$ cat src/rtl/ws2801_pkg.sv
`default_nettype none
// ----------------------------------------------------------------------------
// ws2801_pkg : shared pixel/state types and default timing for the WS2801 driver
// Revision   : 1.0
// ----------------------------------------------------------------------------
package ws2801_pkg;

  localparam int BITS_PER_PIXEL   = 24;
  localparam int DEF_HALF_DIV     = 2;
  localparam int DEF_LATCH_CYCLES = 25050;

  typedef struct packed {
    logic [7:0] red;
    logic [7:0] green;
    logic [7:0] blue;
  } rgb_t;

  typedef enum logic [1:0] {
    IDLE  = 2'd0,
    LOW   = 2'd1,
    HIGH  = 2'd2,
    LATCH = 2'd3
  } drv_state_t;

endpackage
`default_nettype wire

$ cat src/rtl/ws2801_if.sv
`default_nettype none
// ----------------------------------------------------------------------------
// ws2801_if : valid/ready pixel stream from the frame source to the driver
// Revision  : 1.0
// ----------------------------------------------------------------------------
interface ws2801_if;
  import ws2801_pkg::*;

  rgb_t pix_data;
  logic pix_valid;
  logic pix_last;
  logic pix_ready;

  modport master (output pix_data, output pix_valid, output pix_last, input pix_ready);
  modport slave  (input pix_data, input pix_valid, input pix_last, output pix_ready);

endinterface
`default_nettype wire

$ cat src/rtl/ws2801_phase_timer.sv
`default_nettype none
// ----------------------------------------------------------------------------
// ws2801_phase_timer : clearable elapsed-cycle counter, done on the TERMINAL-th cycle
// Revision           : 1.0
// ----------------------------------------------------------------------------
module ws2801_phase_timer #(
  parameter int WIDTH    = 2,
  parameter int TERMINAL = 1
) (
  input  wire logic clk,
  input  wire logic rst_n,
  input  wire logic clr,
  output logic      done
);

  logic [WIDTH-1:0] cnt_q, cnt_d;

  // Saturates at TERMINAL so a timer left running never wraps into a false done.
  always_comb begin
    cnt_d = cnt_q;
    if (clr) begin
      cnt_d = '0;
    end else if (cnt_q != WIDTH'(TERMINAL)) begin
      cnt_d = cnt_q + WIDTH'(1);
    end
  end

  always_ff @(posedge clk or negedge rst_n) begin
    if (!rst_n) begin
      cnt_q <= '0;
    end else begin
      cnt_q <= cnt_d;
    end
  end

  assign done = (cnt_q == WIDTH'(TERMINAL));

endmodule
`default_nettype wire

$ cat src/rtl/ws2801_driver.sv
`default_nettype none
// ----------------------------------------------------------------------------
// ws2801_driver : serializes 24-bit RGB pixels onto the WS2801 cki/sdi bus
// Revision      : 1.0
// ----------------------------------------------------------------------------
module ws2801_driver
  import ws2801_pkg::*;
#(
  parameter int HALF_DIV     = DEF_HALF_DIV,
  parameter int LATCH_CYCLES = DEF_LATCH_CYCLES
) (
  input  wire logic clk,
  input  wire logic rst_n,
  ws2801_if.slave   pix,
  output logic      cki,
  output logic      sdi,
  output logic      busy,
  output logic      underrun
);

  localparam int PH_W = $clog2(HALF_DIV + 1);
  localparam int LT_W = $clog2(LATCH_CYCLES + 1);
  localparam int BC_W = $clog2(BITS_PER_PIXEL);

  if (HALF_DIV < 1 || LATCH_CYCLES < 1) begin : g_param_check
    $error("ws2801_driver: HALF_DIV and LATCH_CYCLES must both be at least 1");
  end

  drv_state_t                state_q, state_d;
  logic [BITS_PER_PIXEL-1:0] shreg_q, shreg_d;
  logic [BC_W-1:0]           bit_cnt_q, bit_cnt_d;
  logic [LT_W-1:0]           idle_cnt_q, idle_cnt_d;
  logic                      last_q, last_d;
  logic                      in_frame_q, in_frame_d;
  logic                      cki_q, cki_d, sdi_q, sdi_d;
  logic                      ready_q, ready_d, busy_q, busy_d;
  logic                      underrun_q, underrun_d;
  logic                      transfer, timer_clr, phase_done, gap_done;

  assign transfer  = pix.pix_valid & ready_q;
  assign timer_clr = (state_d != state_q);

  ws2801_phase_timer #(.WIDTH(PH_W), .TERMINAL(HALF_DIV - 1)) u_phase_timer (
    .clk  (clk),
    .rst_n(rst_n),
    .clr  (timer_clr),
    .done (phase_done)
  );

  ws2801_phase_timer #(.WIDTH(LT_W), .TERMINAL(LATCH_CYCLES - 1)) u_gap_timer (
    .clk  (clk),
    .rst_n(rst_n),
    .clr  (timer_clr),
    .done (gap_done)
  );

  always_comb begin
    state_d    = state_q;
    shreg_d    = shreg_q;
    bit_cnt_d  = bit_cnt_q;
    last_d     = last_q;
    in_frame_d = in_frame_q;
    idle_cnt_d = '0;
    underrun_d = 1'b0;

    unique case (state_q)
      IDLE: begin
        if (transfer) begin
          shreg_d    = pix.pix_data;
          last_d     = pix.pix_last;
          bit_cnt_d  = BC_W'(BITS_PER_PIXEL - 1);
          in_frame_d = 1'b1;
          state_d    = LOW;
        end else if (in_frame_q) begin
          // A stall this long lets the strip latch what it has, so the frame is over.
          if (idle_cnt_q == LT_W'(LATCH_CYCLES - 1)) begin
            underrun_d = 1'b1;
            in_frame_d = 1'b0;
          end else begin
            idle_cnt_d = idle_cnt_q + LT_W'(1);
          end
        end
      end
      LOW: begin
        if (phase_done) begin
          state_d = HIGH;
        end
      end
      HIGH: begin
        if (phase_done) begin
          shreg_d = {shreg_q[BITS_PER_PIXEL-2:0], 1'b0};
          if (bit_cnt_q == '0) begin
            if (last_q) begin
              state_d    = LATCH;
              in_frame_d = 1'b0;
            end else begin
              state_d = IDLE;
            end
          end else begin
            bit_cnt_d = bit_cnt_q - BC_W'(1);
            state_d   = LOW;
          end
        end
      end
      LATCH: begin
        if (gap_done) begin
          state_d = IDLE;
        end
      end
      default: state_d = LATCH;
    endcase

    // Outputs follow the next state so they are registered yet aligned with it.
    cki_d   = (state_d == HIGH);
    sdi_d   = (state_d == LOW || state_d == HIGH) ? shreg_d[BITS_PER_PIXEL-1] : 1'b0;
    ready_d = (state_d == IDLE);
    busy_d  = (state_d != IDLE);
  end

  always_ff @(posedge clk or negedge rst_n) begin
    if (!rst_n) begin
      state_q    <= LATCH;
      shreg_q    <= '0;
      bit_cnt_q  <= '0;
      idle_cnt_q <= '0;
      last_q     <= 1'b0;
      in_frame_q <= 1'b0;
      cki_q      <= 1'b0;
      sdi_q      <= 1'b0;
      ready_q    <= 1'b0;
      busy_q     <= 1'b0;
      underrun_q <= 1'b0;
    end else begin
      state_q    <= state_d;
      shreg_q    <= shreg_d;
      bit_cnt_q  <= bit_cnt_d;
      idle_cnt_q <= idle_cnt_d;
      last_q     <= last_d;
      in_frame_q <= in_frame_d;
      cki_q      <= cki_d;
      sdi_q      <= sdi_d;
      ready_q    <= ready_d;
      busy_q     <= busy_d;
      underrun_q <= underrun_d;
    end
  end

  assign pix.pix_ready = ready_q;
  assign cki           = cki_q;
  assign sdi           = sdi_q;
  assign busy          = busy_q;
  assign underrun      = underrun_q;

endmodule
`default_nettype wire

$ cat src/flat_wrapper.sv
// flat-port wrapper written by rule: the top's interface ports become plain ports
module ws2801_driver_flat import ws2801_pkg::*;
#(
  parameter int HALF_DIV     = DEF_HALF_DIV,
  parameter int LATCH_CYCLES = DEF_LATCH_CYCLES
)
  (clk, rst_n, cki, sdi, busy, underrun, pix_pix_data, pix_pix_valid, pix_pix_last, pix_pix_ready);
  ws2801_if pix_i ();
  input  wire logic clk;
  input  wire logic rst_n;
  output logic cki;
  output logic sdi;
  output logic busy;
  output logic underrun;
  input wire logic [$bits(pix_i.pix_data)-1:0] pix_pix_data;
  input wire logic [$bits(pix_i.pix_valid)-1:0] pix_pix_valid;
  input wire logic [$bits(pix_i.pix_last)-1:0] pix_pix_last;
  output wire logic [$bits(pix_i.pix_ready)-1:0] pix_pix_ready;
  assign pix_i.pix_data = pix_pix_data;
  assign pix_i.pix_valid = pix_pix_valid;
  assign pix_i.pix_last = pix_pix_last;
  assign pix_pix_ready = pix_i.pix_ready;
  ws2801_driver #(.HALF_DIV(HALF_DIV), .LATCH_CYCLES(LATCH_CYCLES)) u_core (.clk(clk), .rst_n(rst_n), .pix(pix_i), .cki(cki), .sdi(sdi), .busy(busy), .underrun(underrun));
endmodule
$ cat config.mk
export PLATFORM = ihp-sg13g2
export DESIGN_NAME = ws2801_driver_flat
export DESIGN_NICKNAME = d
export VERILOG_FILES = /design/src/rtl/ws2801_pkg.sv /design/src/rtl/ws2801_if.sv /design/src/rtl/ws2801_phase_timer.sv /design/src/rtl/ws2801_driver.sv /design/src/flat_wrapper.sv
export SDC_FILE = /design/constraint.sdc
export NUM_CORES = 1
export LEC_CHECK = 0
export BUFFER_PORTS_ARGS = -buffer_cell sg13g2_buf_1
export CAP_MARGIN = 30
export CORE_UTILIZATION = 40
export DETAILED_ROUTE_END_ITERATION = 10
export GPL_TIMING_DRIVEN = 0
export PLACE_DENSITY = 0.7
export SLEW_MARGIN = 25
export SYNTH_ARGS = -nofsm -noshare
export SYNTH_HDL_FRONTEND = slang
export SYNTH_SLANG_ARGS = --single-unit
$ cat constraint.sdc
create_clock -name clk -period 1.25 [get_ports clk]
set_input_delay 0.0625 -clock clk [delete_from_list [all_inputs] [get_ports clk]]
set_output_delay 0.0625 -clock clk [all_outputs]
set_load 0.02 [all_outputs]
==> run_results.csv, run 1 <==
group,metric,value,unit
outcome,outcome,"finished with violations",
outcome,failed_checks,"fanout limit",
clock_network,clock_latency,330,ps
power,pwr-share-seq,63.6,%
global_routing,grt_pass1_vias,2663,
setup_path,timing.critical_path.required,1470,ps
final_layout,postLayoutCellArea,7320,um^2
placement,io_buffer_count,32,
power,vdd_drop_max,0.0238,V
final_layout,nNetsFinal,453,
power,power.switching_fraction,14.1,%
setup_path,path_class,"reg2reg",
setup_path,reg2regPathDepth,6,
timing,hold_violations,0,
setup_path,timing.critical_path.from_type,"flip-flop",
hold_path,hold_path.class,"in2reg",
global_routing,globalRouteTotalUtil,5.93,%
power,clock_power_share,34.2,%
drt,drt_drc_violations_left,0,
power,areal_power_density_over_the_cells,643,nW/um^2
job,maxCapViolCount,0,
drt,drtPass1Iterations,4,
yosys,yosysWarnings,1,
yosys,ys.flop_type,"sg13g2_dfrbpq_1",
floorplan,ioPinCount,33,
power,power.static_leakage,475,nW
timing,timing.hold.ws,19.2,ps
clock_network,clock_tree.htree_level_count,4,
setup_path,critical_path.max_fanout,8,
placement,place_congestion,0.436,
setup_path,regToRegEndpoint,"u_core.u_gap_timer.cnt_q[12]",
floorplan,n_tap_cell,0,
hold_path,hold_end,"u_core.shreg_q[23]",
floorplan,start_util,41.8,%
timing,max_clock_freq,852,MHz
yosys,ys_seq_area_share,57.9,%
timing,finalSetupViolCount,0,
placement,placed_cells_incl_taps,375,
clock_network,numClockSinks,70,
final_layout,antennaDiodeCount,0,
clock_network,clk_transition_reported_paths,30,ps
power,power.combinational.fraction,2.2,%
final_layout,area_growth_syn_to_layout,23.6,%
drt,vias_per_cell,5.91,
hold_path,hold_depth,3,
timing,final_critical_path_setup_slack,76.7,ps
yosys,synth_largest_area_cell,"sg13g2_dfrbpq_1",
power,p_total,4.71,mW
global_routing,globalRouteOverflowTotal,0,
drt,total_length_of_routed_wires,10000,um
drt,vias,2558,
yosys,ys_top_cells_by_area,"sg13g2_dfrbpq_1, sg13g2_nand2_1, sg13g2_xor2_1",
timing,worst_pin_slew,244,ps
placement,detailedPlace.worstSlack,-492,ps
floorplan,chipWidth,157,um
placement,dp_hpwl,6920,um
yosys,synthesis.instances,321,
yosys,synth_cell_types,34,
placement,placed_cell_area,6310,um^2
clock_network,tritoncts,"done",
final_layout,layoutNonFillerInstCount,433,
clock_network,clock_tree.buffer_depth,2,
timing,headroom_to_the_max_slew_limit,90.3,%
drt,detail_route.iter0.violations,198,
power,power.net_switching,666,uW
final_layout,postLayoutCoreUtil,51.7,%
yosys,syn-num-nets,349,
floorplan,dieArea,24500,um^2
timing,drv_fanout,1,
timing,unrepaired_setup_endpoints_after_global_routing,"false",
timing,skew,7.14,ps
floorplan,rows,31,
timing,final_max_tran_viols,0,
global_routing,grt_pass1_wl,16400,um
power,cell_internal_pwr,4.04,mW
setup_path,arrival_worst_endpoint,1390,ps
drt,wire_per_inst,23.1,um
drt,antenna_violating_nets_post_route,0,
clock_network,tritoncts.num_buffers,17,
timing,period_minus_slack,1170,ps
global_routing,grt_antenna_before_repair,0,
timing,fin_crit_sh,93.9,%
hold_path,holdCritStartpoint,"pix_pix_data[23]",
clock_network,clk_root_buffer_cell,"sg13g2_buf_4",
yosys,syn_area,5920,um^2
floorplan,die_h,157,um
yosys,mean_area_per_synthesized_cell,18.4,um^2
setup_path,setup.reg_to_reg.worst_slack,80,ps
setup_path,worstReg2RegStart,"u_core.u_gap_timer.cnt_q[0]",
setup_path,critPathCaptureType,"flip-flop",
floorplan,core_region_area,14200,um^2
timing,fin_tns_setup,0,ps
yosys,synth.ff_latch_count,70,
final_layout,layout-drive-gt1-share,14.3,%
yosys,synth_top_cell_area_share,57.9,%
global_routing,maximum_number_of_pins_on_one_net_before_global_route_repair,17,
## placed cells by master (no fill, tap or decap), types with 3 or more instances in the layout
cell                  instances
sg13g2_dfrbpq_1              65
sg13g2_nand2_1               63
sg13g2_buf_1                 55
sg13g2_a22oi_1               24
sg13g2_dlygate4sd3_1         24
sg13g2_buf_8                 23
sg13g2_nor2_1                22
sg13g2_xor2_1                19
sg13g2_inv_1                 16
sg13g2_nand3_1               14
sg13g2_nor2_2                12
sg13g2_o21ai_1               11
sg13g2_nand4_1                8
sg13g2_xnor2_1                7
sg13g2_buf_2                  7
sg13g2_and2_1                 6
sg13g2_nand2b_1               6
sg13g2_buf_4                  6
sg13g2_nor4_1                 5
sg13g2_dfrbpq_2               5
sg13g2_or2_1                  4
sg13g2_mux2_1                 4
sg13g2_a21oi_1                4
sg13g2_nor2b_1                3
sg13g2_a21o_1                 3
## area by class of cell
cell class | count | area, um^2
flip-flops and latches | 70 | 3440
clock inverters | 10 | 54.4
inverters | 6 | 32.7
plain buffers | 11 | 132
repair buffers | 87 | 960
fillers | 778 | 6850
multi-input cells | 232 | 2310
clock buffers | 17 | 392
## how the worst max path moves through the flow
stage	end	slack [ps]	cells past startpoint	startpoint
after CTS	u_core.shreg_q[18]	6	8	u_core.u_phase_timer.cnt_q[0]
after detailed placement	u_core.u_gap_timer.cnt_q[14]	-490	12	u_core.state_q[1]
after floorplan	u_core.u_gap_timer.cnt_q[12]	200	6	u_core.u_gap_timer.cnt_q[1]
after global placement	u_core.shreg_q[17]	-710	1	rst_n
final	u_core.u_gap_timer.cnt_q[12]	80	6	u_core.u_gap_timer.cnt_q[0]
after global routing	u_core.u_gap_timer.cnt_q[14]	4	8	u_core.u_gap_timer.cnt_q[8]
## worst max-delay path, cell delays in order (launching register included)
cell	delay, ps
sg13g2_dfrbpq_1	230
sg13g2_and3_2	200
sg13g2_and4_1	170
sg13g2_buf_4	120
sg13g2_nand4_1	150
sg13g2_xor2_1	140
sg13g2_nor2_2	50
## cell usage after synthesis (6+ instances only)
cell and count:
sg13g2_nand2b_1 7, sg13g2_dfrbpq_1 70, sg13g2_nor2_1 23, sg13g2_nand2_1 63, sg13g2_a22oi_1 24, sg13g2_xor2_1 19, sg13g2_and2_1 6, sg13g2_xnor2_1 7
sg13g2_o21ai_1 11, sg13g2_nand4_1 8, sg13g2_nor2_2 11, sg13g2_nand3_1 14, sg13g2_inv_1 6
## sequential cells by signal (all words and copies together), names as in the netlist
name,count
u_core.idle_cnt_q,15
u_core.state_q,2
u_core.last_q,1
u_core.u_gap_timer.cnt_q,15
u_core.u_phase_timer.cnt_q,2
u_core.underrun,1
u_core.cki,1
u_core.in_frame_q,1
u_core.bit_cnt_q,5
u_core.sdi,1
u_core.pix.pix_ready,1
u_core.shreg_q,24
u_core.busy,1
## cell families (layout without fill, tap and decap cells)
group	Yosys count	count (layout)	share of synthesized area [%]
compound gates	44	44	7.74
xor+xnor	26	26	6.37
buf+inv	19	131	3.31
flops	70	70	57.9
mux	4	4	1.23
simple gates	158	158	23.4
## power groups by stage
stage               logic [mW]  clock network (mW)  registers [mW]
finish                   0.102                1.61            3.00
global route             0.112                1.74            2.99
CTS                      0.103                1.64            2.99
detailed placement      0.0567                   0            3.02
global placement        0.0462                   0            3.03
floorplan            0.0000308                   0            3.03
## per-layer routing
| metal | wire, um | part of all wire (%) | vias up | global-route usage [%] |
|---|---|---|---|---|
| Metal2 | 5870 | 59 | 1138 | 15.5 |
| Metal4 | 235 | 2.3 | 0 | 0.0930 |
| Metal5 | 0 | 0 | - | 0 |
| Metal3 | 3910 | 39 | 52 | 8.89 |
| Metal1 | - | - | 1368 | - |
## repair_timing
item,in CTS,in global routing
gates resized for setup,20,12
hold buffers,24,0
endpoints found under the setup margin,51,46
hold endpoints to repair,24,0
pin swaps,1,7
setup buffers,4,5
Power figures use the tool's default switching activity.
==> inputs of run 2 (changes only) <==
--- a/config.mk
+++ b/config.mk
@@ -11,6 +11,7 @@
 export DETAILED_ROUTE_END_ITERATION = 10
 export GPL_TIMING_DRIVEN = 0
 export PLACE_DENSITY = 0.7
+export SETUP_SLACK_MARGIN = 0.5
 export SLEW_MARGIN = 25
 export SYNTH_ARGS = -nofsm -noshare
 export SYNTH_HDL_FRONTEND = slang
==> run 2 against run 1 <==
The flow finishes with violations (fanout limit, setup timing). Clock skew increased by 3.0 ps. Global-route usage increased by 1.4 points. Maximum frequency decreased by 7.8%.
==> run_results.csv, run 2 (synthesized netlist as in run 1, its figures left out) <==
group,metric,value,unit
timing,final_max_tran_viols,0,
power,areal_power_density_over_the_cells,536,nW/um^2
floorplan,chipWidth,157,um
clock_network,tritoncts.num_buffers,17,
setup_path,critPathCaptureType,"flip-flop",
final_layout,antennaDiodeCount,0,
clock_network,clock_tree.buffer_depth,2,
timing,finalSetupViolCount,1,
final_layout,layout_common_cells,"sg13g2_buf_1, sg13g2_dfrbpq_1, sg13g2_buf_8",
timing,unrepaired_setup_endpoints_after_global_routing,"true",
final_layout,mostFrequentLayoutCell,"sg13g2_buf_1",
placement,io_buffer_count,32,
clock_network,clk_root_buffer_cell,"sg13g2_buf_4",
setup_path,critical_path.max_fanout,4,
drt,total_length_of_routed_wires,13700,um
drt,vias,3061,
global_routing,grt_pass1_wl,19900,um
final_layout,layout-drive-gt1-share,34.3,%
clock_network,numClockSinks,70,
floorplan,ioPinCount,33,
setup_path,worst_path_dominant_cell_family,"buffers and inverters",
final_layout,postLayoutCoreUtil,62.7,%
final_layout,count_of_filler_cells_inserted_in_the_layout,623,
floorplan,n_tap_cell,0,
floorplan,start_util,41.8,%
drt,drt_drc_violations_left,0,
final_layout,largest_reg_flops,24,
global_routing,grt_pass1_vias,2998,
setup_path,timing.critical_path.from_type,"flip-flop",
setup_path,arrival_worst_endpoint,1490,ps
timing,final_critical_path_setup_slack,-22.3,ps
power,power.static_leakage,427,nW
outcome,failed_checks,"fanout limit, setup timing",
global_routing,globalRouteTotalUtil,7.31,%
global_routing,grt_antenna_before_repair,0,
floorplan,core_region_area,14200,um^2
placement,placed_cells_incl_taps,376,
final_layout,layoutNonFillerInstCount,499,
power,vdd_drop_max,0.00516,V
hold_path,hold_path.class,"in2reg",
floorplan,rows,31,
setup_path,slowest_delay,190,ps
drt,wire_per_inst,27.5,um
setup_path,crit_path_cell_trace,"buf_8, buf_16, or2_1, nor4_2, a22oi_1, buf_1, a221oi_1, buf_2, and2_1",
timing,headroom_to_the_max_slew_limit,89.5,%
setup_path,timing.critical_path.required,1470,ps
global_routing,maximum_number_of_pins_on_one_net_before_global_route_repair,17,
drt,drtPass1Iterations,4,
timing,max_clock_freq,786,MHz
floorplan,die_h,157,um
drt,antenna_violating_nets_post_route,0,
drt,vias_per_cell,6.13,
timing,fin_crit_sh,102,%
clock_network,tritoncts,"done",
placement,dp_hpwl,7000,um
final_layout,area_growth_syn_to_layout,50.0,%
final_layout,biggestRegsByFlops,"u_core.shreg_q: 24 flops, u_core.idle_cnt_q: 15 flops, u_core.u_gap_timer.cnt_q: 15 flops",
timing,worst_pin_slew,263,ps
outcome,outcome,"finished with violations",
floorplan,dieArea,24500,um^2
final_layout,nNetsFinal,516,
setup_path,crit_slowest_cell,"sg13g2_dfrbpq_2",
clock_network,clock_latency,340,ps
setup_path,setup.reg_to_reg.worst_slack,-20,ps
clock_network,clock_tree.htree_level_count,4,
clock_network,clk_transition_reported_paths,30,ps
final_layout,largest-register,"u_core.shreg_q",
setup_path,critical_path_buf_inv_count,4,
setup_path,path_class,"reg2reg",
drt,detail_route.iter0.violations,267,
timing,period_minus_slack,1270,ps
global_routing,globalRouteOverflowTotal,0,
timing,skew,10.1,ps
job,maxCapViolCount,0,
placement,place_congestion,0.502,
clock_network,hold_fix_buffers_cts,24,
timing,hold_violations,0,
timing,drv_fanout,1,
## run 2: per-stage QoR
stage	TNS (ps)	setup WS, ps	cell area [um^2]	hold WS (ps)	power (mW)
2_1_floorplan	0	262	6020	160	3.03
3_3_place_gp	-51630	-757	6260	255	3.08
3_5_place_dp	-6830	-264	6420	260	3.08
4_1_cts	0	94.8	8500	-18.2	4.79
5_1_grt	-109	-74.8	8890	0.456	4.90
6_report	-22.3	-22.3	8890	11.1	4.76
## run 2: what timing repair did
item	in CTS	in global routing
setup buffers	55	14
endpoints found under the hold margin	26	2
pin swaps	27	17
endpoints found under the setup margin	70	72
resized for setup	113	42
## run 2: final cells by class
cell class | instances | area (um^2) | area share (%)
Sequential cell | 70 | 3470 | 39.0
Multi-Input combinational cell | 232 | 2540 | 28.6
Timing Repair Buffer | 148 | 2030 | 22.9
Clock buffer | 20 | 414 | 4.66
Buffer | 13 | 343 | 3.86
Clock inverter | 10 | 54.4 | 0.613
Inverter | 6 | 34.5 | 0.388
## run 2: layer usage
layer | vias to the layer above | track usage (%) | wire length, um
Metal1 | 1502 | - | -
Metal2 | 1415 | 21.0 | 7920
Metal3 | 144 | 9.55 | 4830
Metal4 | 0 | 0 | 975
Metal5 | - | 0 | 0
## run 2: path summary, 6_finish.rpt
path	start	end	cells after the start
max in group asynchronous	rst_n	u_core.u_gap_timer.cnt_q[1]	4
worst max-delay path	u_core.state_q[1]	u_core.pix.pix_ready	9
worst min register to register	u_core.shreg_q[14]	u_core.shreg_q[14]	2
min in group asynchronous	rst_n	u_core.state_q[0]	2
worst min-delay path	pix_pix_valid	u_core.bit_cnt_q[4]	4
worst max register to register	u_core.state_q[1]	u_core.pix.pix_ready	9
## run 2: report_power, final
| part | total (mW) | switching (mW) | internal, mW |
|---|---|---|---|
| clock | 1.65 | 0.639 | 1.01 |
| combinational | 0.106 | 0.0474 | 0.0582 |
| sequential | 3.00 | 0 | 3.00 |
## run 2: worst register-to-register path: stages, from the launching register on
cell and delay, ps:
sg13g2_dfrbpq_2 190, sg13g2_buf_8 80, sg13g2_buf_16 70, sg13g2_or2_1 100
sg13g2_nor4_2 110, sg13g2_a22oi_1 110, sg13g2_buf_1 100, sg13g2_a221oi_1 160
sg13g2_buf_2 140, sg13g2_and2_1 100
